This run uses the ASAP7 PDK with modified .lib files. The gates' delay, capacitance and power values were changed, so the results differ from those of the original ASAP7. The other PDK files (.lef, .gds, wire RC) are unchanged.

`src/rtl/control_unit_pkg.sv`:
```
// Opcode, funct and ALU-operation encodings shared by the decoder and the ALU.
package control_unit_pkg;

  localparam logic [5:0] OP_RTYPE = 6'b000000;
  localparam logic [5:0] OP_J     = 6'b000010;
  localparam logic [5:0] OP_BEQ   = 6'b000100;
  localparam logic [5:0] OP_BNE   = 6'b000101;
  localparam logic [5:0] OP_ADDI  = 6'b001000;
  localparam logic [5:0] OP_ADDIU = 6'b001001;
  localparam logic [5:0] OP_SLTI  = 6'b001010;
  localparam logic [5:0] OP_SLTIU = 6'b001011;
  localparam logic [5:0] OP_ANDI  = 6'b001100;
  localparam logic [5:0] OP_ORI   = 6'b001101;
  localparam logic [5:0] OP_XORI  = 6'b001110;
  localparam logic [5:0] OP_LUI   = 6'b001111;
  localparam logic [5:0] OP_LW    = 6'b100011;
  localparam logic [5:0] OP_SW    = 6'b101011;

  localparam logic [5:0] FN_SLL  = 6'b000000;
  localparam logic [5:0] FN_SRL  = 6'b000010;
  localparam logic [5:0] FN_SRA  = 6'b000011;
  localparam logic [5:0] FN_ADD  = 6'b100000;
  localparam logic [5:0] FN_ADDU = 6'b100001;
  localparam logic [5:0] FN_SUB  = 6'b100010;
  localparam logic [5:0] FN_SUBU = 6'b100011;
  localparam logic [5:0] FN_AND  = 6'b100100;
  localparam logic [5:0] FN_OR   = 6'b100101;
  localparam logic [5:0] FN_XOR  = 6'b100110;
  localparam logic [5:0] FN_NOR  = 6'b100111;
  localparam logic [5:0] FN_SLT  = 6'b101010;
  localparam logic [5:0] FN_SLTU = 6'b101011;

  typedef enum logic [3:0] {
    ALU_ADD  = 4'b0000, ALU_SUB  = 4'b0001, ALU_AND = 4'b0010, ALU_OR  = 4'b0011,
    ALU_XOR  = 4'b0100, ALU_NOR  = 4'b0101, ALU_SLT = 4'b0110, ALU_SLTU = 4'b0111,
    ALU_SLL  = 4'b1000, ALU_SRL  = 4'b1001, ALU_SRA = 4'b1010, ALU_LUI = 4'b1011
  } aluc_e;

endpackage

```
`src/rtl/control_unit_alu_decoder.sv`:
```
// Maps OP/Func to an ALU operation and reports whether the pair is a supported instruction.
module control_unit_alu_decoder
  import control_unit_pkg::*;
(
  input  logic [5:0] OP,
  input  logic [5:0] Func,
  output aluc_e      aluc,
  output logic       legal
);

  always_comb begin
    aluc  = ALU_ADD;
    legal = 1'b1;
    case (OP)
      OP_RTYPE: begin
        case (Func)
          FN_ADD, FN_ADDU: aluc = ALU_ADD;
          FN_SUB, FN_SUBU: aluc = ALU_SUB;
          FN_AND:          aluc = ALU_AND;
          FN_OR:           aluc = ALU_OR;
          FN_XOR:          aluc = ALU_XOR;
          FN_NOR:          aluc = ALU_NOR;
          FN_SLT:          aluc = ALU_SLT;
          FN_SLTU:         aluc = ALU_SLTU;
          FN_SLL:          aluc = ALU_SLL;
          FN_SRL:          aluc = ALU_SRL;
          FN_SRA:          aluc = ALU_SRA;
          default:         legal = 1'b0;
        endcase
      end
      OP_ADDI, OP_ADDIU, OP_LW, OP_SW, OP_J: aluc = ALU_ADD;
      OP_BEQ, OP_BNE: aluc = ALU_SUB;
      OP_SLTI:        aluc = ALU_SLT;
      OP_SLTIU:       aluc = ALU_SLTU;
      OP_ANDI:        aluc = ALU_AND;
      OP_ORI:         aluc = ALU_OR;
      OP_XORI:        aluc = ALU_XOR;
      OP_LUI:         aluc = ALU_LUI;
      default:        legal = 1'b0;
    endcase
  end

endmodule

```
`src/rtl/control_unit.sv`:
```
// Single-cycle MIPS main decoder: combinational datapath controls plus a sticky illegal-op flag.
module control_unit
  import control_unit_pkg::*;
(
  input  logic       clk,
  input  logic       rst,
  input  logic       Zero,
  input  logic [5:0] OP,
  input  logic [5:0] Func,
  output logic       Jump,
  output logic       Branch,
  output logic       Mem2Reg,
  output logic       WriteMem,
  output logic       WriteReg,
  output logic [3:0] ALUC,
  output logic       ALUImm,
  output logic       REGRT,
  output logic       SEXT,
  output logic       BadOp
);

  aluc_e dec_aluc;
  logic  legal;

  control_unit_alu_decoder u_alu_dec (
    .OP    (OP),
    .Func  (Func),
    .aluc  (dec_aluc),
    .legal (legal)
  );

  // Illegal encodings fall through with every enable low so nothing architectural changes.
  always_comb begin
    Jump     = 1'b0;
    Branch   = 1'b0;
    Mem2Reg  = 1'b0;
    WriteMem = 1'b0;
    WriteReg = 1'b0;
    ALUImm   = 1'b0;
    REGRT    = 1'b0;
    SEXT     = 1'b0;
    ALUC     = dec_aluc;
    if (legal) begin
      case (OP)
        OP_RTYPE: WriteReg = 1'b1;
        OP_ADDI, OP_ADDIU, OP_SLTI, OP_SLTIU: begin
          WriteReg = 1'b1; REGRT = 1'b1; ALUImm = 1'b1; SEXT = 1'b1;
        end
        OP_ANDI, OP_ORI, OP_XORI, OP_LUI: begin
          WriteReg = 1'b1; REGRT = 1'b1; ALUImm = 1'b1;
        end
        OP_LW: begin
          WriteReg = 1'b1; REGRT = 1'b1; ALUImm = 1'b1; SEXT = 1'b1; Mem2Reg = 1'b1;
        end
        OP_SW: begin
          WriteMem = 1'b1; ALUImm = 1'b1; SEXT = 1'b1;
        end
        OP_BEQ: begin SEXT = 1'b1; Branch = Zero;  end
        OP_BNE: begin SEXT = 1'b1; Branch = ~Zero; end
        OP_J:   Jump = 1'b1;
        default: ;
      endcase
    end
  end

  always_ff @(posedge clk) begin
    if (rst)         BadOp <= 1'b0;
    else if (!legal) BadOp <= 1'b1;
  end

endmodule

```
`config.mk`:
```
export PLATFORM = asap7
export DESIGN_NAME = control_unit
export DESIGN_NICKNAME = d
export VERILOG_FILES = /design/src/rtl/control_unit_pkg.sv /design/src/rtl/control_unit_alu_decoder.sv /design/src/rtl/control_unit.sv
export SDC_FILE = /design/constraint.sdc
export NUM_CORES = 1
export LEC_CHECK = 0
export BC_NLDM_LIB_FILES = /design/modified/asap7sc7p5t_AO_RVT_FF_nldm_211120.lib /design/modified/asap7sc7p5t_INVBUF_RVT_FF_nldm_220122.lib /design/modified/asap7sc7p5t_OA_RVT_FF_nldm_211120.lib /design/modified/asap7sc7p5t_SIMPLE_RVT_FF_nldm_211120.lib /design/modified/asap7sc7p5t_SEQ_RVT_FF_nldm_220123.lib
export BUFFER_PORTS_ARGS = -buffer_cell BUFx2_ASAP7_75t_R
export CAP_MARGIN = 20
export CORE_AREA = 3 3 7.1 7.3
export CORNER = BC
export CTS_CLUSTER_SIZE = 25
export DETAILED_ROUTE_END_ITERATION = 12
export DIE_AREA = 0 0 10.1 10.3
export GPL_TIMING_DRIVEN = 1
export HOLD_SLACK_MARGIN = 10.0
export PLACE_DENSITY = 0.83
export SKIP_CTS_REPAIR_TIMING = 1
export SLEW_MARGIN = 30
export SYNTH_ARGS = -nofsm -noshare
export SYNTH_HDL_FRONTEND = slang
export SYNTH_HIERARCHICAL = 1
export SYNTH_MINIMUM_KEEP_SIZE = 0
export SYNTH_SLANG_ARGS = --single-unit
```
`constraint.sdc`:
```
# times in ps, capacitances in fF
create_clock -name clk -period 740 [get_ports clk]
set_input_delay 148 -clock clk [delete_from_list [all_inputs] [get_ports clk]]
set_output_delay 148 -clock clk [all_outputs]
set_load 10 [all_outputs]
```
`asap7_excerpts/config.mk`:
```
# Some lines of asap7/config.mk
# The design's config.mk overrides what is set with ?=.
export DONT_USE_CELLS          = *x1p*_ASAP7* *xp*_ASAP7*
export DONT_USE_CELLS          += SDF* ICG*
export MIN_ROUTING_LAYER       ?= M2
export MIN_CLK_ROUTING_LAYER   ?= M4
export MAX_ROUTING_LAYER       ?= M7
```
`asap7_excerpts/tech.lef`:
```
# Some lines of asap7/lef/asap7_tech_1x_201209.lef
LAYER M2
  TYPE ROUTING ;
  DIRECTION HORIZONTAL ;
  WIDTH 0.018 ;
  PITCH 0.045 0.036 ;
END M2
LAYER M3
  TYPE ROUTING ;
  DIRECTION VERTICAL ;
  PITCH 0.036 ;
  WIDTH 0.018 ;
END M3
LAYER M4
  TYPE ROUTING ;
  DIRECTION HORIZONTAL ;
  PITCH 0.048 ;
  WIDTH 0.024 ;
END M4
LAYER M5
  TYPE ROUTING ;
  DIRECTION VERTICAL ;
  PITCH 0.048 ;
  WIDTH 0.024 ;
END M5
LAYER M6
  TYPE ROUTING ;
  DIRECTION HORIZONTAL ;
  PITCH 0.064 ;
  WIDTH 0.032 ;
END M6
LAYER M7
  TYPE ROUTING ;
  DIRECTION VERTICAL ;
  PITCH 0.064 ;
  WIDTH 0.032 ;
  TYPE ROUTING ;
  DIRECTION VERTICAL ;
END M7
# Some lines of asap7/lef/asap7sc7p5t_28_R_1x_220121a.lef
SITE asap7sc7p5t
  CLASS CORE ;
  SIZE 0.054 BY 0.270 ;
END asap7sc7p5t
```
`asap7_excerpts/setRC.tcl`:
```
# Some lines of asap7/setRC.tcl
# Resistance in kohm and capacitance in fF, per um of wire. Final timing uses extracted values instead.
set_layer_rc -layer M2 -resistance 4.62311E-02 -capacitance 1.84542E-01
set_layer_rc -layer M3 -resistance 3.63251E-02 -capacitance 1.53955E-01
set_layer_rc -layer M4 -resistance 2.03083E-02 -capacitance 1.89434E-01
set_layer_rc -layer M5 -resistance 1.93005E-02 -capacitance 1.71593E-01
set_layer_rc -layer M6 -resistance 1.18619E-02 -capacitance 1.76146E-01
set_layer_rc -layer M7 -resistance 1.25311E-02 -capacitance 1.47030E-01
set_wire_rc -signal -resistance 3.23151E-02 -capacitance 1.73323E-01
set_wire_rc -clock -resistance 5.13971E-02 -capacitance 1.44549E-01
```
`asap7_excerpts/modified/cells.lib`:
```
/* modified .lib (not the original values) */
/* Excerpt of the modified library that the flow read. It holds, for a selection of cell families,
   the type with the most total area after synthesis of the first run. It also covers part of the
   worst setup path after layout of the first run. Delay tables are given for some arcs of that
   path, cut to the rows and columns near its slews and loads. Where several tables fit an arc's
   edges, the slowest sets its delay; tables that set no delay on this path are left out. The other
   tables are samples, cut to their first index points. Units and nominal conditions, the same in
   each file, are given once. Everything else is left out. */
/* /design/modified/asap7sc7p5t_AO_RVT_FF_nldm_211120.lib (modified) */
library (asap7sc7p5t_AO_RVT_FF_nldm_211120) {
  delay_model : table_lookup;
  capacitive_load_unit (1,ff);
  leakage_power_unit : "1pW";
  time_unit : "1ps";
  voltage_unit : "1V";
  input_threshold_pct_fall : 50;
  input_threshold_pct_rise : 50;
  nom_voltage : 0.77;
  output_threshold_pct_fall : 50;
  output_threshold_pct_rise : 50;
  slew_lower_threshold_pct_fall : 10;
  slew_lower_threshold_pct_rise : 10;
  slew_upper_threshold_pct_fall : 90;
  slew_upper_threshold_pct_rise : 90;
  lu_table_template (delay_template_7x7_x1) {
    variable_1 : input_net_transition;
    variable_2 : total_output_net_capacitance;
  }
  power_lut_template (power_template_7x7_x1) {
    variable_1 : input_transition_time;
    variable_2 : total_output_net_capacitance;
  }
  cell (AO22x1_ASAP7_75t_R) {
    area : 0.13122;
    pin (Y) {
      direction : output;
      function : "(A1 * A2) + (B1 * B2)";
      max_capacitance : 46.08;
      timing () {
        related_pin : "A2";
        timing_sense : positive_unate;
        timing_type : combinational;
        when : "(A1 * !B1 * B2)";
        cell_rise (delay_template_7x7_x1) {
          index_1 ("5, 10");
          index_2 ("2.88, 5.76, 11.52, 23.04");
          values ( \
            "24.7109, 33.2571, 49.7281, 82.3788", \
            "26.2264, 34.7891, 51.2624, 83.9175" \
          );
        }
      }
    }
    pin (A1) {
      direction : input;
      capacitance : 0.361155;
      rise_capacitance : 0.361155;
      fall_capacitance : 0.360952;
    }
    pin (A2) {
      direction : input;
      capacitance : 0.392451;
      rise_capacitance : 0.387633;
      fall_capacitance : 0.392451;
    }
    pin (B1) {
      direction : input;
      capacitance : 0.382353;
      rise_capacitance : 0.382353;
      fall_capacitance : 0.377836;
    }
    pin (B2) {
      direction : input;
      capacitance : 0.405532;
      rise_capacitance : 0.405532;
      fall_capacitance : 0.40503;
    }
  }
  cell (AO32x1_ASAP7_75t_R) {
    area : 0.11664;
    leakage_power () {
      value : 71.3234;
    }
    pin (Y) {
      direction : output;
      function : "(A1 * A2 * A3) + (B1 * B2)";
      max_capacitance : 46.08;
      timing () {
        related_pin : "A3";
        timing_sense : positive_unate;
        timing_type : combinational;
        when : "(A1 * A2 * !B1 * !B2)";
        cell_rise (delay_template_7x7_x1) {
          index_1 ("10, 20");
          index_2 ("0.72, 1.44");
          values ( \
            "19.2644, 21.996", \
            "20.5997, 23.3281" \
          );
        }
      }
      internal_power () {
        related_pin : "B2";
        when : "(!A1 * !A2 * !A3 * B1)";
        rise_power (power_template_7x7_x1) {
          index_1 ("5, 10");
          index_2 ("0.72, 1.44");
          values ( \
            "0.126223, 0.130815", \
            "0.122631, 0.126902" \
          );
        }
      }
    }
    pin (A1) {
      direction : input;
      capacitance : 0.483662;
      rise_capacitance : 0.479399;
      fall_capacitance : 0.483662;
    }
    pin (A2) {
      direction : input;
      capacitance : 0.408671;
      rise_capacitance : 0.408671;
      fall_capacitance : 0.405758;
    }
    pin (A3) {
      direction : input;
      capacitance : 0.45018;
      rise_capacitance : 0.45018;
      fall_capacitance : 0.447034;
    }
    pin (B1) {
      direction : input;
      capacitance : 0.422741;
      rise_capacitance : 0.422088;
      fall_capacitance : 0.422741;
    }
    pin (B2) {
      direction : input;
      capacitance : 0.385487;
      rise_capacitance : 0.385487;
      fall_capacitance : 0.381021;
    }
  }
}
/* /design/modified/asap7sc7p5t_INVBUF_RVT_FF_nldm_220122.lib (modified) */
library (asap7sc7p5t_INVBUF_RVT_FF_nldm_211120) {
  lu_table_template (delay_template_7x7_x1) {
    variable_1 : input_net_transition;
    variable_2 : total_output_net_capacitance;
  }
  power_lut_template (power_template_7x7_x1) {
    variable_1 : input_transition_time;
    variable_2 : total_output_net_capacitance;
  }
  cell (BUFx2_ASAP7_75t_R) {
    area : 0.0729;
    pin (Y) {
      direction : output;
      function : "A";
      max_capacitance : 92.16;
      timing () {
        related_pin : "A";
        timing_sense : positive_unate;
        timing_type : combinational;
        cell_rise (delay_template_7x7_x1) {
          index_1 ("5, 10");
          index_2 ("5.76, 11.52");
          values ( \
            "28.1005, 39.4301", \
            "30.3468, 41.6744" \
          );
        }
      }
    }
    pin (A) {
      direction : input;
      capacitance : 0.623205;
      rise_capacitance : 0.623205;
      fall_capacitance : 0.622842;
    }
  }
  cell (BUFx3_ASAP7_75t_R) {
    area : 0.08748;
    leakage_power () {
      value : 100.458;
    }
    pin (Y) {
      direction : output;
      function : "A";
      max_capacitance : 92.16;
    }
    pin (A) {
      direction : input;
      capacitance : 0.748994;
      rise_capacitance : 0.748835;
      fall_capacitance : 0.748994;
    }
  }
  cell (INVx1_ASAP7_75t_R) {
    area : 0.04374;
    leakage_power () {
      value : 20.5482;
    }
    pin (Y) {
      direction : output;
      function : "!A";
      max_capacitance : 46.08;
      timing () {
        related_pin : "A";
        timing_sense : negative_unate;
        timing_type : combinational;
        cell_rise (delay_template_7x7_x1) {
          index_1 ("5, 10, 20");
          index_2 ("0.72, 1.44");
          values ( \
            "5.71435, 7.88715", \
            "7.34051, 9.73738", \
            "9.64184, 12.8256" \
          );
        }
      }
      internal_power () {
        related_pin : "A";
        rise_power (power_template_7x7_x1) {
          index_1 ("5, 10");
          index_2 ("0.72, 1.44, 2.88");
          values ( \
            "0.210754, 0.217057, 0.222229", \
            "0.20292, 0.206713, 0.210553" \
          );
        }
      }
    }
    pin (A) {
      direction : input;
      capacitance : 0.608507;
      rise_capacitance : 0.608473;
      fall_capacitance : 0.608507;
    }
  }
}
/* /design/modified/asap7sc7p5t_OA_RVT_FF_nldm_211120.lib (modified) */
library (asap7sc7p5t_OA_RVT_FF_nldm_211120) {
  lu_table_template (delay_template_7x7_x1) {
    variable_1 : input_net_transition;
    variable_2 : total_output_net_capacitance;
  }
  cell (OA21x2_ASAP7_75t_R) {
    area : 0.10206;
    leakage_power () {
      value : 106.554;
    }
    pin (Y) {
      direction : output;
      function : "(A1 * B) + (A2 * B)";
      max_capacitance : 92.16;
      timing () {
        related_pin : "A1";
        timing_sense : positive_unate;
        timing_type : combinational;
        cell_rise (delay_template_7x7_x1) {
          index_1 ("5, 10");
          index_2 ("1.44, 2.88, 5.76");
          values ( \
            "12.6241, 14.6666, 18.1654", \
            "13.8037, 15.8467, 19.3427" \
          );
        }
      }
    }
    pin (A1) {
      direction : input;
      capacitance : 0.649275;
      rise_capacitance : 0.640626;
      fall_capacitance : 0.649275;
    }
    pin (A2) {
      direction : input;
      capacitance : 0.680915;
      rise_capacitance : 0.680915;
      fall_capacitance : 0.680842;
    }
    pin (B) {
      direction : input;
      capacitance : 0.668137;
      rise_capacitance : 0.668137;
      fall_capacitance : 0.660715;
    }
  }
}
/* /design/modified/asap7sc7p5t_SIMPLE_RVT_FF_nldm_211120.lib (modified) */
library (asap7sc7p5t_SIMPLE_RVT_FF_nldm_250407) {
  lu_table_template (delay_template_7x7) {
    variable_1 : input_net_transition;
    variable_2 : total_output_net_capacitance;
  }
  power_lut_template (power_template_7x7) {
    variable_1 : input_transition_time;
    variable_2 : total_output_net_capacitance;
  }
  cell (AND3x1_ASAP7_75t_R) {
    area : 0.08748;
    cell_leakage_power : 30.3067;
    leakage_power () {
      value : 30.3067;
    }
    pin (Y) {
      direction : output;
      function : "(A * B * C)";
      max_capacitance : 46.08;
      timing () {
        related_pin : "A";
        timing_sense : positive_unate;
        timing_type : combinational;
        cell_rise (delay_template_7x7) {
          index_1 ("40, 80");
          index_2 ("1.44, 2.88");
          values ( \
            "25.891, 30.4629", \
            "30.7526, 35.2763" \
          );
        }
      }
      internal_power () {
        related_pin : "C";
        rise_power (power_template_7x7) {
          index_1 ("5, 10");
          index_2 ("0.72, 1.44, 2.88");
          values ( \
            "0.535945, 0.550499, 0.568062", \
            "0.520142, 0.534539, 0.552157" \
          );
        }
      }
    }
    pin (A) {
      direction : input;
      capacitance : 0.620656;
      rise_capacitance : 0.619801;
      fall_capacitance : 0.620656;
    }
    pin (B) {
      direction : input;
      capacitance : 0.581825;
      rise_capacitance : 0.581825;
      fall_capacitance : 0.571212;
    }
    pin (C) {
      direction : input;
      capacitance : 0.613146;
      rise_capacitance : 0.613146;
      fall_capacitance : 0.601804;
    }
  }
  cell (AND4x2_ASAP7_75t_R) {
    area : 0.11664;
    pin (Y) {
      direction : output;
      function : "(A * B * C * D)";
      max_capacitance : 92.16;
      timing () {
        related_pin : "D";
        timing_sense : positive_unate;
        timing_type : combinational;
        cell_rise (delay_template_7x7) {
          index_1 ("10, 20, 40");
          index_2 ("1.44, 2.88");
          values ( \
            "26.9154, 30.1883", \
            "27.9629, 31.232", \
            "29.6108, 32.9151" \
          );
        }
      }
    }
    pin (A) {
      direction : input;
      capacitance : 0.624006;
      rise_capacitance : 0.62298;
      fall_capacitance : 0.624006;
    }
    pin (B) {
      direction : input;
      capacitance : 0.58296;
      rise_capacitance : 0.58296;
      fall_capacitance : 0.57258;
    }
    pin (C) {
      direction : input;
      capacitance : 0.580799;
      rise_capacitance : 0.580799;
      fall_capacitance : 0.570083;
    }
    pin (D) {
      direction : input;
      capacitance : 0.597643;
      rise_capacitance : 0.597643;
      fall_capacitance : 0.586027;
    }
  }
  cell (NAND2x1_ASAP7_75t_R) {
    area : 0.08748;
    cell_leakage_power : 39.4323;
    leakage_power () {
      value : 39.4323;
    }
    pin (Y) {
      direction : output;
      function : "(!A) + (!B)";
      max_capacitance : 46.08;
      timing () {
        related_pin : "A";
        timing_sense : negative_unate;
        timing_type : combinational;
        cell_rise (delay_template_7x7) {
          index_1 ("5, 10, 20");
          index_2 ("0.72, 1.44, 2.88");
          values ( \
            "9.53858, 12.0014, 16.7886", \
            "11.5546, 14.0321, 18.852", \
            "15.122, 18.0698, 23.0797" \
          );
        }
      }
    }
    pin (A) {
      direction : input;
      capacitance : 0.917133;
      rise_capacitance : 0.917133;
      fall_capacitance : 0.888513;
    }
    pin (B) {
      direction : input;
      capacitance : 0.918467;
      rise_capacitance : 0.917099;
      fall_capacitance : 0.918467;
    }
  }
  cell (NOR2x1_ASAP7_75t_R) {
    area : 0.08748;
    cell_leakage_power : 22.9365;
    leakage_power () {
      value : 22.9365;
    }
    pin (Y) {
      direction : output;
      function : "(!A * !B)";
      max_capacitance : 46.08;
      timing () {
        related_pin : "A";
        timing_sense : negative_unate;
        timing_type : combinational;
        cell_rise (delay_template_7x7) {
          index_1 ("5, 10, 20");
          index_2 ("0.72, 1.44, 2.88");
          values ( \
            "7.68816, 9.82867, 14.0152", \
            "9.06912, 11.278, 15.4855", \
            "10.8482, 13.4818, 18.157" \
          );
        }
      }
    }
    pin (A) {
      direction : input;
      capacitance : 0.969602;
      rise_capacitance : 0.936948;
      fall_capacitance : 0.969602;
    }
    pin (B) {
      direction : input;
      capacitance : 0.982729;
      rise_capacitance : 0.982729;
      fall_capacitance : 0.980985;
    }
  }
  cell (OR3x1_ASAP7_75t_R) {
    area : 0.08748;
    cell_leakage_power : 54.605;
    leakage_power () {
      value : 54.605;
    }
    pin (Y) {
      direction : output;
      function : "(A) + (B) + (C)";
      max_capacitance : 46.08;
      timing () {
        related_pin : "A";
        timing_sense : positive_unate;
        timing_type : combinational;
        cell_rise (delay_template_7x7) {
          index_1 ("5, 10, 20");
          index_2 ("0.72, 1.44");
          values ( \
            "9.58611, 11.5835", \
            "10.9365, 12.9364", \
            "12.7811, 14.8097" \
          );
        }
      }
    }
    pin (A) {
      direction : input;
      capacitance : 0.594862;
      rise_capacitance : 0.594862;
      fall_capacitance : 0.593745;
    }
    pin (B) {
      direction : input;
      capacitance : 0.558;
      rise_capacitance : 0.547329;
      fall_capacitance : 0.558;
    }
    pin (C) {
      direction : input;
      capacitance : 0.588104;
      rise_capacitance : 0.576178;
      fall_capacitance : 0.588104;
    }
  }
  cell (XNOR2x2_ASAP7_75t_R) {
    area : 0.16038;
    pin (Y) {
      direction : output;
      function : "(A * B) + (!A * !B)";
      max_capacitance : 92.16;
      timing () {
        related_pin : "B";
        timing_sense : non_unate;
        timing_type : combinational;
        cell_rise (delay_template_7x7) {
          index_1 ("20, 40");
          index_2 ("1.44, 2.88, 5.76");
          values ( \
            "35.3543, 38.6381, 44.5396", \
            "40.5768, 43.864, 49.7685" \
          );
        }
      }
    }
    pin (A) {
      direction : input;
      capacitance : 0.963194;
      rise_capacitance : 0.957489;
      fall_capacitance : 0.963194;
    }
    pin (B) {
      direction : input;
      capacitance : 0.902763;
      rise_capacitance : 0.902763;
      fall_capacitance : 0.817213;
    }
  }
  cell (XOR2x2_ASAP7_75t_R) {
    area : 0.16038;
    cell_leakage_power : 89.9004;
    leakage_power () {
      value : 89.9004;
    }
    pin (Y) {
      direction : output;
      function : "(A * !B) + (!A * B)";
      max_capacitance : 92.16;
    }
    pin (A) {
      direction : input;
      capacitance : 0.886285;
      rise_capacitance : 0.81766;
      fall_capacitance : 0.886285;
    }
    pin (B) {
      direction : input;
      capacitance : 0.962749;
      rise_capacitance : 0.962749;
      fall_capacitance : 0.956928;
    }
  }
}
/* /design/modified/asap7sc7p5t_SEQ_RVT_FF_nldm_220123.lib (modified) */
library (asap7sc7p5t_SEQ_RVT_FF_nldm_220123) {
  lu_table_template (delay_template_7x7) {
    variable_1 : input_net_transition;
    variable_2 : total_output_net_capacitance;
  }
  cell (DFFHQNx1_ASAP7_75t_R) {
    area : 0.2916;
    leakage_power () {
      value : 96.4467;
    }
    pin (QN) {
      direction : output;
      function : "IQN";
      max_capacitance : 46.08;
      timing () {
        related_pin : "CLK";
        timing_sense : non_unate;
        timing_type : rising_edge;
        cell_rise (delay_template_7x7) {
          index_1 ("5, 10, 20");
          index_2 ("0.72, 1.44");
          values ( \
            "37.4679, 41.1657", \
            "39.2139, 42.8674", \
            "42.0598, 45.7598" \
          );
        }
      }
    }
    pin (CLK) {
      direction : input;
      capacitance : 0.433268;
      rise_capacitance : 0.429483;
      fall_capacitance : 0.433268;
    }
    pin (D) {
      direction : input;
      capacitance : 0.51572;
      rise_capacitance : 0.51572;
      fall_capacitance : 0.513982;
    }
    ff (IQN,IQNN) {
      clocked_on : "CLK";
      next_state : "!D";
    }
  }
}
```
The following results are with the modified .lib, not the original.
# --- Word level (Yosys, flattened, before mapping) ---
# Cells that the tools add are included.
op_classes:
  n_eq_ne: 25
  mux: 20
  bitwise: 1
  reduce_logical: 10
op_table:
  columns: ["op", "count"]
  rows:
  - ["$eq 6x6->1 const B", 12]
  - ["$eq 6x4->1 const B", 8]
  - ["$pmux 4 s10", 1]
  - ["$pmux 4 s8", 1]
  - ["$reduce_or 13->1", 2]
  - ["$reduce_or 10->1", 2]
  - ["$eq 6x2->1 const B", 3]
  - ["$mux 1", 16]
  - ["$eq 6x3->1 const B", 2]
  - ["$logic_not 6->1", 2]
  - ["$reduce_or 9->1", 1]
  - ["$reduce_or 8->1", 1]
  - ["$pmux 1 s2", 2]
  - ["$reduce_or 2->1", 2]
  - ["$not 1->1", 1]
word_totals:
  regBits: 1
  inputBits: 15
  elab_cells: 57

# --- Longest topological paths before layout ---
# Gate-level depths: netlist of the first run.
logic_depth:
  depth_word: 5
  mapped_depth: 7
  mapped_depth_nobuf: 6

# --- Cells and area by module ---
# The synthesis of the first run kept the hierarchy.
by_module_without_submodules:
  columns: ["module", "n_inst", "cells_per_inst", "area_each_um2", "seq_area_each_um2"]
  rows:
  - ["control_unit_alu_decoder", 1, 42, 3.878, 0.000]
  - ["control_unit", 1, 30, 2.931, 0.292]

# --- Worst setup path after synthesis of the first run ---
# OpenSTA, ideal clock, no wires.
synth_path:
  path_kind: "input-to-output"
  from: "input OP[0]"
  to: "output REGRT"
  arrival_ps: 316.0
  required_time_ps: 592.0
  path_slack_ps: 276.0
  cell_stages: 6
  path_cell_list: "XNOR2x2 > AO32x1 > AO22x1 > AND3x1 > AO32x1 > BUFx2"
synth_between:
  elab_chain_len: 4
  word_cells_on_any_way: 19
  classes_between: "eq/ne: 13; mux: 3; reduce/logical: 3"
synth_rtl:
  columns: ["element", "line_no", "rtl"]
  rows:
  - ["start, declared", "control_unit.sv:8", "input logic [5:0] OP,"]
  - ["$eq 6x4->1 (tied with other cells)", "control_unit_alu_decoder.sv:14", "case (OP)"]
  - ["$reduce_or 13->1 (no line)", null, null]
  - ["$pmux 1 s2 (*)", "control_unit_alu_decoder.sv:14", null]
  - ["named net legal", "control_unit.sv:23", "logic legal;"]
  - ["$mux 1 (*)", "control_unit.sv:43", "if (legal) begin"]
  - ["end, declared", "control_unit.sv:17", "output logic REGRT,"]
# Mark *: on every way through the listed nets, which the timed path passes. The rest lies on a longest branch.

# --- Final worst setup path of the first run ---
layout_path:
  from: "input OP[0]"
  to: "output Jump"
layout_between:
  elab_chain_len: 4
  word_cells_on_any_way: 18
  classes_between: "eq/ne: 13; mux: 3; reduce/logical: 2"
layout_rtl:
  columns: ["element", "line_no", "rtl"]
  rows:
  - ["$eq 6x4->1 (tied with other cells)", "control_unit_alu_decoder.sv:14", null]
  - ["$reduce_or 13->1 (no line)", null, null]
  - ["$pmux 1 s2 (*)", "control_unit_alu_decoder.sv:14", null]
  - ["named net legal", "control_unit.sv:23", null]
  - ["$mux 1 (*)", "control_unit.sv:43", null]
  - ["end, declared", "control_unit.sv:10", "output logic Jump,"]
# Marks and branches as above.

# --- Use of the excerpt's cells after synthesis of the first run ---
synth_cells_by_type:
  columns: ["cell_type", "count", "area_um2"]
  rows:
  - ["AND3x1", 8, 0.700]
  - ["AO32x1", 6, 0.700]
  - ["INVx1", 14, 0.612]
  - ["NOR2x1", 4, 0.350]
  - ["XOR2x2", 2, 0.321]
  - ["DFFHQNx1", 1, 0.292]
  - ["AO22x1", 2, 0.262]
  - ["OA21x2", 2, 0.204]
  - ["BUFx3", 2, 0.175]
  - ["OR3x1", 2, 0.175]
  - ["XNOR2x2", 1, 0.160]
  - ["AND4x2", 1, 0.117]
  - ["NAND2x1", 1, 0.087]
  - ["BUFx2", 1, 0.073]
  - ["other types (13)", 25, 2.581]
  - ["total", 72, 6.809]

# --- Cell delays on the worst setup path of the routed design of the first run ---
# Loads are pin plus wire capacitance. Wire resistance can move a delay away from a plain table lookup.
layout_launch:
  path_kind: "input-to-output"
  port_arrival_ps: 148.0
layout_path_arcs:
  columns: ["cell_type", "arc", "edge_in_out", "wire_delay_in_ps", "input_transition_ps", "load_fF", "arc_delay_ps", "t_out_ps"]
  rows:
  - ["BUFx2", "A->Y", "rise->rise", 0.1, 0.2, 7.83, 29.5, 177.5]
  - ["XNOR2x2", "B->Y", "rise->rise", 1.2, 39.9, 0.63, 38.7, 217.4]
  - ["AO32x1", "A3->Y", "rise->rise", 0.1, 10.5, 0.49, 18.4, 235.9]
  - ["AO22x1", "A2->Y", "rise->rise", 0.0, 9.1, 5.84, 34.5, 270.5]
  - ["AND3x1", "A->Y", "rise->rise", 0.6, 42.8, 2.32, 29.0, 300.1]
  - ["AND4x2", "D->Y", "rise->rise", 0.1, 19.2, 0.76, 26.3, 326.4]
  - ["BUFx2", "A->Y", "rise->rise", 0.1, 9.9, 10.48, 38.5, 365.0]
layout_path_end:
  arrival_ps: 367.0
  required_time_ps: 592.0
  path_slack_ps: 225.0

The following results are with the modified .lib, not the original.
==> summary.txt, run 1 <==
Tcrit/Tclk final - 0.696
Count leader, synth - INVx1
Buf/Inv on CP - 2
Via count of the first global-routing pass - 708
Outcome - completed
Net Sw Power - 7.70 uW
Crit Path Max Fanout - 9
Core area - 16.4 sq um
ANT nets after route - 0
Final std cells w/o fill - 126
Top cell type's share of synthesized area - 0.103
Crit start category - input pin
Slew headroom - 0.836
Setup crit end kind - output pin
Final Hold Vio Count - 0
First-pass GRT wire length - 325 microns
Flops & latches, synth - 1
Register with the highest flop count - BadOp
Most instantiated cells after synthesis - INVx1 (14), AND3x1 (8), AO21x1 (7), AO32x1 (6)
Slowest cell on crit path - XNOR2x2
Largest net degree at the start of global routing - 14
Place WS - 226 ps
Main combinational cell family by area after synthesis - simple AND/OR/NAND/NOR gates
Final setup fails - 0
Skew-Pair Late Insertion Delay - 0.05 ps
Global route total overflow - 0
Placed cell area - 9.40 sq um
Reg power frac - 0.184
PwrDens - 1870 mW/mm^2
Fin area - 9.40 sq um
CP max stage delay - 39 ps
Clk network pwr share - 0
CP arrival - 367 ps
Synth-to-layout area growth - 38.1%
Synth warnings - 33
Required @ worst endpoint - 592 ps
Placed insts - 126
Top cells by area, synth - AND3x1 (10%), AO32x1 (10%), AO21x1 (9.0%), INVx1 (9.0%), AND4x1 (6.0%)
Synth Cell Area - 6.81 sq um
Syn Nets - 87
CP dominant cell by count - BUFx2
CP Cell Sequence - BUFx2 > XNOR2x2 > AO32x1 > AO22x1 > AND3x1 > AND4x2 > BUFx2
Yosys cell types - 27
Die Area - 104 sq um
Compound-cell area share of the yosys netlist - 0.321
Seq/Total Area, Yosys - 0.0428
Post-DP HPWL - 192 microns
Area leader, netlist - AND3x1
Total GRT Usage - 0.0234
Io pins - 28
IO Port Bufs - 27
Maxcap violations - 0
CP delay by family, top - buffers and inverters
Rows - 15
Comb power frac - 0.816
Die H - 10.3 microns
Main synth FF type - DFFHQNx1
RSZ-0062 raised after global routing - no
Share of cells above drive strength 1 - 0.448
HP Class - register to register
XOR/XNOR share of the synthesized area - 0.0707
Min Tclk post-route - 515 ps
Largest registers - BadOp x1
Max Clock Freq - 1940 MHz
Adder-cell share of the synthesized area - 0
Drt first pass iters - 2
Final TNS setup - 0 ps
# diodes - 0
DRT iter0 DRCs - 19
Worst-margin pin slew - 52.6 ps
Critical path type - input pin to output pin
Clock-pin slew on the worst setup and hold paths - 0.2 ps
Nets - 113
Int Pwr - 9.90 uW
Max-slew violation count - 0
GPL Wtd Cong - 0.447
Power Total - 17.6 uW
Post-route setup slack - 225 ps
Clock skew - 0 ps
Initial Utilization - 0.415
Fill cells - 102
FFs w/ async S/R, synth - 0
Number of flip-flops in the largest register - 1
Cell count after synthesis - 72
Via density per instance - 5.80
Sw Share - 0.437
VDD IR max - 0.000648 V
Leakage - 3.84 nW
Simple-Gate Fraction of Synth Area - 0.430
Vias after detailed routing - 731
Syn_area_per_cell - 0.0946 sq um
WL per Instance - 1.69 microns
DRT Wirelength - 213 microns
Drt drc - 0
Die X - 10.1 microns
[logic make-up after synthesis]
family | Yosys count
xor+xnor | 3
simple gates | 30
flops | 1
buf+inv | 18
compound gates | 20
[path summary, 6_finish.rpt]
kind | startpoint | endpoint | slack [ps] | cells past startpoint
max | OP[0] | Jump | 225 | 7
max reg2reg | BadOp$_SDFFE_PP0N_ | BadOp$_SDFFE_PP0N_ | 674 | 1
min reg2reg | BadOp$_SDFFE_PP0N_ | BadOp$_SDFFE_PP0N_ | 39 | 1
min | BadOp$_SDFFE_PP0N_ | BadOp$_SDFFE_PP0N_ | 39 | 1
[metal layers]
layer / vias up / track usage / routed length [microns]
M1: 309 / - / -
M3: 49 / 0.0451 / 91
M2: 350 / 0.0358 / 55
M7: - / 0 / 0
M5: 0 / 0.0232 / 39
M6: 0 / 0 / 0
M4: 23 / 0.0114 / 25
[layout make-up]
class,instances,area (sq um),area share
Multi-Input combinational cell,53,5.60,0.595
Inverter,15,0.671,0.0713
Sequential cell,1,0.292,0.0310
Tap cell,30,0.875,0.0930
Timing Repair Buffer,27,1.97,0.209
[cells in the final DEF (no fill, tap or decap), types with 2 or more instances in the layout]
cell type / n
AND4x1: 4
AO32x1: 6
NOR2x1: 4
AND2x2: 4
AO22x1: 2
XOR2x2: 2
OR3x1: 2
INVx1: 14
BUFx2: 27
OA21x2: 2
AO21x1: 7
AND3x1: 8
[metrics by stage]
step	utilization	hold WS, ps
after floorplan	-	37.5
after global placement	0.573	39.2
after detailed placement	0.573	39.7
after CTS	0.573	39.7
after global routing	0.573	41.1
final	0.573	39.3
[power groups by stage]
stage / Combinational [mW] / Sequential, mW / Clock, mW
finish: 0.0144 / 0.00325 / 0
global route: 0.0149 / 0.00326 / 0
CTS: 0.0144 / 0.00325 / 0
detailed placement: 0.0144 / 0.00325 / 0
global placement: 0.0143 / 0.00325 / 0
floorplan: 0.00957 / 0.00324 / 0
No activity file was read; power rests on OpenSTA's default activity.
==> run 2: changes to the inputs <==
--- a/config.mk
+++ b/config.mk
@@ -8,14 +8,14 @@
 export BC_NLDM_LIB_FILES = /design/modified/asap7sc7p5t_AO_RVT_FF_nldm_211120.lib /design/modified/asap7sc7p5t_INVBUF_RVT_FF_nldm_220122.lib /design/modified/asap7sc7p5t_OA_RVT_FF_nldm_211120.lib /design/modified/asap7sc7p5t_SIMPLE_RVT_FF_nldm_211120.lib /design/modified/asap7sc7p5t_SEQ_RVT_FF_nldm_220123.lib
 export BUFFER_PORTS_ARGS = -buffer_cell BUFx2_ASAP7_75t_R
 export CAP_MARGIN = 20
-export CORE_AREA = 3 3 7.1 7.3
+export CORE_MARGIN = 3
+export CORE_UTILIZATION = 41
 export CORNER = BC
 export CTS_CLUSTER_SIZE = 25
 export DETAILED_ROUTE_END_ITERATION = 12
-export DIE_AREA = 0 0 10.1 10.3
 export GPL_TIMING_DRIVEN = 1
 export HOLD_SLACK_MARGIN = 10.0
-export PLACE_DENSITY = 0.83
+export PLACE_DENSITY = 0.85
 export SKIP_CTS_REPAIR_TIMING = 1
 export SLEW_MARGIN = 30
 export SYNTH_ARGS = -nofsm -noshare
==> constraint.sdc (replaced) <==
# times in ps, capacitances in fF
create_clock -name clk -period 470 [get_ports clk]
set_input_delay 94 -clock clk [delete_from_list [all_inputs] [get_ports clk]]
set_output_delay 94 -clock clk [all_outputs]
set_load 10 [all_outputs]
The following results are with the modified .lib, not the original.
==> run 2 against run 1 <==
  * Final area decreased by 0.62%
  * Worst setup slack got worse by 160 ps
  * Via count increased by 6.4%
  * Utilization increased by 3.7 points
  * Routed wire length increased by 1.9%
  * Sequential power increased by 57%
  * Sequential share of layout area about the same
  * Combinational power increased by 58%
==> summary.txt, run 2 (same netlist as run 1, synthesis figures left out) <==
VDD IR max - 0.00126 V (+95%)
CP arrival - 311 ps (-56 ps)
Net Sw Power - 12.2 uW (+58%)
Place WS - 65.0 ps (-161 ps)
Maxcap violations - 0 (unchanged)
Max-slew violation count - 0 (unchanged)
Rows - 14 (-1)
Critical path type - input pin to output pin
Core area - 15.3 sq um (-6.7%)
Largest net degree at the start of global routing - 14 (unchanged)
Clk network pwr share - 0 (unchanged)
Die H - 10.1 microns (-2.2%)
PwrDens - 2970 mW/mm^2 (+59%)
ANT nets after route - 0 (unchanged)
Sw Share - 0.439 (+0.00118)
IO Port Bufs - 27 (unchanged)
Synth-to-layout area growth - 37.3%
Min Tclk post-route - 405 ps
Required @ worst endpoint - 376 ps (-216 ps)
Reg power frac - 0.184 (about the same)
Commonest non-fill, non-tap cells in the layout - BUFx2 (27), INVx1 (14), AND3x1 (8)
Die Area - 102 sq um (-2.4%)
Fin area - 9.35 sq um (-0.62%)
DRT iter0 DRCs - 8 (-11)
Crit start category - input pin
Worst r2r path cells - 1 (unchanged)
Post-route setup slack - 64.6 ps (-160 ps)
Min-Delay Path Depth - 1 (unchanged)
Largest registers - BadOp x1
Final Hold Vio Count - 0 (unchanged)
Via count of the first global-routing pass - 716 (+1.1%)
Share of cells above drive strength 1 - 0.448 (unchanged)
Outcome - completed
Max Clock Freq - 2470 MHz
Final setup fails - 0 (unchanged)
Power Total - 27.8 uW (+58%)
FF-to-FF End - BadOp$_SDFFE_PP0N_
Most common cell after layout, fill and taps aside - BUFx2
# diodes - 0 (unchanged)
Hold Startpoint - BadOp$_SDFFE_PP0N_
Hold path endpoint - BadOp$_SDFFE_PP0N_
Worst-margin pin slew - 53.0 ps (+0.435 ps)
Tcrit/Tclk final - 0.863
Initial Utilization - 0.445 (+0.0296)
WL per Instance - 1.75 microns (+3.5%)
R2R Path Start - BadOp$_SDFFE_PP0N_
Global route total overflow - 0 (unchanged)
Drt first pass iters - 3 (+1)
Via density per instance - 6.27 (+8.1%)
Drt drc - 0 (unchanged)
Clock skew - 0 ps (unchanged)
Register with the highest flop count - BadOp
Placed cell area - 9.35 sq um (-0.62%)
Clock-pin slew on the worst setup and hold paths - 0.3 ps (about the same)
Reg2reg setup slack - 405 ps (-270 ps)
Slew headroom - 0.834 (-0.00136)
RSZ-0062 raised after global routing - no
Vias after detailed routing - 778 (+6.4%)
Crit Path Max Fanout - 9 (unchanged)
Io pins - 28 (unchanged)
Skew-Pair Late Insertion Delay - 0.08 ps (about the same)
Total GRT Usage - 0.0233 (-0.000131)
DRT Wirelength - 217 microns (+1.9%)
Final TNS setup - 0 ps (unchanged)
HP Class - register to register
Number of flip-flops in the largest register - 1 (unchanged)
Comb power frac - 0.816 (about the same)
Post-DP HPWL - 192 microns (+0.16%)
Int Pwr - 15.6 uW (+57%)
GPL Wtd Cong - 0.456 (+1.9%)
Nets - 113 (unchanged)
Setup crit end kind - output pin
Die X - 10.1 microns (-0.25%)
Leakage - 3.84 nW (unchanged)
First-pass GRT wire length - 311 microns (-4.3%)
[run 2: cell counts in the layout (fill, tap and decap cells not counted)]
No cell type changed its count.
[run 2: worst max path at each step]
| stage | startpoint | end | slack, ps | cells after the start |
|---|---|---|---|---|
| after floorplan | OP[0] | REGRT | 114 | 6 |
| after global placement | OP[0] | Jump | 66 | 7 |
| after detailed placement | OP[0] | Jump | 65 | 7 |
| after CTS | OP[0] | Jump | 66 | 7 |
| after global routing | OP[3] | Jump | 57 | 7 |
| final | OP[0] | Jump | 65 | 7 |
[run 2: stage by stage]
| step | std cells | hold slack, ps | util |
|---|---|---|---|
| floorplan | 72 | 37.5 | - |
| global placement | 124 | 39.0 | 0.610 |
| detailed placement | 124 | 39.6 | 0.610 |
| CTS | 124 | 39.6 | 0.610 |
| global route | 124 | 41.8 | 0.610 |
| finish | 124 | 39.1 | 0.610 |
[run 2: worst max-delay path, stage by stage]
cell and delay (ps):
BUFx2 29, XNOR2x2 38, AO32x1 18, AO22x1 35, AND3x1 29, AND4x2 26, BUFx2 38
[run 2: final cells by class]
type                       count  area [sq um]
fill                         103          5.96
inverter                      15         0.671
multi-input combinational     53          5.60
sequential                     1         0.292
tap                           28         0.816
timing repair buffer          27          1.97
[run 2: power groups by stage]
stage	registers, mW	clock network, mW	logic, mW
after global placement	0.00511	0	0.0225
after global routing	0.00514	0	0.0234
after floorplan	0.00510	0	0.0151
after detailed placement	0.00512	0	0.0227
after CTS	0.00512	0	0.0227
final	0.00511	0	0.0227
[run 2: per-layer routing]
layer	wire length, microns	vias to the layer above	track usage
M1	-	309	-
M2	53	382	0.0348
M3	91	50	0.0421
M4	20	35	0.00881
M5	51	2	0.0307
M6	0	0	0
M7	0	-	0
==> run 3: changes to the inputs <==
--- a/config.mk
+++ b/config.mk
@@ -16,6 +16,7 @@
 export GPL_TIMING_DRIVEN = 1
 export HOLD_SLACK_MARGIN = 10.0
 export PLACE_DENSITY = 0.85
+export REMOVE_ABC_BUFFERS = 1
 export SKIP_CTS_REPAIR_TIMING = 1
 export SLEW_MARGIN = 30
 export SYNTH_ARGS = -nofsm -noshare
The following results are with the modified .lib, not the original.
==> run 3 against run 2 <==
  * Combinational power barely moved
  * First-iteration DRC count increased to 3.4 times the previous value
  * Largest power group unchanged
  * Sequential share of layout area unchanged
  * Global-route usage increased by 0.089 points
==> summary.txt, run 3 (same netlist as run 1, synthesis figures left out) <==
R2R Path Start - BadOp$_SDFFE_PP0N_
PwrDens - 2980 mW/mm^2 (+0.34%)
# diodes - 0 (unchanged)
IO Port Bufs - 27 (unchanged)
Clk network pwr share - 0 (unchanged)
Global route total overflow - 0 (unchanged)
Rows - 14 (unchanged)
WL per Instance - 1.78 microns (+1.8%)
Final setup fails - 0 (unchanged)
Vias after detailed routing - 770 (-1.0%)
CP arrival - 313 ps (about the same)
Most common cell after layout, fill and taps aside - BUFx2
Via density per instance - 6.21 (-1.0%)
Net Sw Power - 12.3 uW (+0.72%)
Min Tclk post-route - 407 ps (+1.13 ps)
Crit start category - input pin
Sw Share - 0.440 (+0.00170)
Share of cells above drive strength 1 - 0.448 (unchanged)
Final Hold Vio Count - 0 (unchanged)
Register with the highest flop count - BadOp
Clock-pin slew on the worst setup and hold paths - 0.1 ps (about the same)
Largest net degree at the start of global routing - 14 (unchanged)
Clock skew - 0 ps (unchanged)
DRT iter0 DRCs - 27 (+19)
Max Clock Freq - 2460 MHz (-0.28%)
Maxcap violations - 0 (unchanged)
Final TNS setup - 0 ps (unchanged)
Initial Utilization - 0.445 (unchanged)
Critical path type - input pin to output pin
Multi-input logic area - 5.60 sq um (unchanged)
Io pins - 28 (unchanged)
Synth-to-layout area growth - 37.3% (unchanged)
Core area - 15.3 sq um (unchanged)
Commonest non-fill, non-tap cells in the layout - BUFx2 (27), INVx1 (14), AND3x1 (8)
Die H - 10.1 microns (unchanged)
DRT Wirelength - 221 microns (+1.8%)
ANT nets after route - 0 (unchanged)
GPL Wtd Cong - 0.455 (-0.31%)
Crit Path Max Fanout - 9 (unchanged)
Total GRT Usage - 0.0242 (+0.000894)
Required @ worst endpoint - 376 ps (about the same)
Via count of the first global-routing pass - 700 (-2.2%)
Reg area - 0.292 sq um (unchanged)
Place WS - 64.0 ps (-0.979 ps)
Hold Startpoint - BadOp$_SDFFE_PP0N_
Leakage - 3.84 nW (unchanged)
Slew headroom - 0.836 (+0.00135)
Max-slew violation count - 0 (unchanged)
Nets - 113 (unchanged)
Post-DP HPWL - 196 microns (+2.1%)
Reg power frac - 0.183 (about the same)
Number of flip-flops in the largest register - 1 (unchanged)
Hold path endpoint - BadOp$_SDFFE_PP0N_
Skew-Pair Late Insertion Delay - 0.05 ps (about the same)
RSZ-0062 raised after global routing - no
Post-route setup slack - 63.4 ps (-1.13 ps)
Drt first pass iters - 3 (unchanged)
Die X - 10.1 microns (unchanged)
WHS - 39.2 ps (+0.0710 ps)
Die Area - 102 sq um (unchanged)
Tcrit/Tclk final - 0.865 (+0.00241)
HP Class - register to register
FF-to-FF End - BadOp$_SDFFE_PP0N_
Worst-margin pin slew - 52.6 ps (-0.431 ps)
Int Pwr - 15.6 uW (about the same)
First-pass GRT wire length - 326 microns (+4.8%)
Worst r2r path cells - 1 (unchanged)
VDD IR max - 0.00110 V (-13%)
Drt drc - 0 (unchanged)
Fill cells - 97 (-5.8%)
Comb power frac - 0.817 (about the same)
Min-Delay Path Depth - 1 (unchanged)
Setup crit end kind - output pin
Outcome - completed
Reg2reg setup slack - 404 ps (about the same)
Largest registers - BadOp x1
run 3: cell counts in the layout (fill, tap and decap cells not counted):
No cell type changed its count.
run 3: critical path, cell delays in order:
cell and delay [ps]:
BUFx2 30, XNOR2x2 39, AO32x1 19, AO22x1 35, AND3x1 29, AND4x2 26, BUFx2 38
run 3: per-stage QoR:
step	util	cell area, sq um	total power, mW	cells
3_5_place_dp	0.610	9.35	0.0279	124
2_1_floorplan	-	6.56	0.0197	69
5_1_grt	0.610	9.35	0.0287	124
4_1_cts	0.610	9.35	0.0279	124
6_report	0.610	9.35	0.0279	124
3_3_place_gp	0.610	9.35	0.0276	124
run 3: power groups by stage:
| stage | sequential [mW] | clock (mW) | combinational [mW] |
|---|---|---|---|
| floorplan | 0.00510 | 0 | 0.0147 |
| global placement | 0.00511 | 0 | 0.0225 |
| detailed placement | 0.00512 | 0 | 0.0228 |
| CTS | 0.00512 | 0 | 0.0228 |
| global route | 0.00513 | 0 | 0.0235 |
| finish | 0.00511 | 0 | 0.0228 |
run 3: worst max-delay path by stage:
stage / from / endpoint
final: OP[0] / Jump
after CTS: OP[0] / Jump
after floorplan: OP[0] / REGRT
after detailed placement: OP[0] / Jump
after global routing: OP[0] / Jump
after global placement: OP[0] / Jump
run 3: final cells by class:
| type | instances | share of cell area |
|---|---|---|
| flip-flops and latches | 1 | 0.0312 |
| inverters | 15 | 0.0718 |
| well taps | 28 | 0.0874 |
| multi-input cells | 53 | 0.599 |
| repair buffers | 27 | 0.211 |
run 3: routing by layer:
metal	wire length (microns)	GRT usage	vias to the layer above	share of wire
M2	55	0.0393	380	0.25
M6	0	0	0	0
M4	22	0.00801	24	0.10
M1	-	-	309	-
M5	49	0.0291	0	0.22
M7	0	0	-	0
M3	95	0.0439	57	0.43
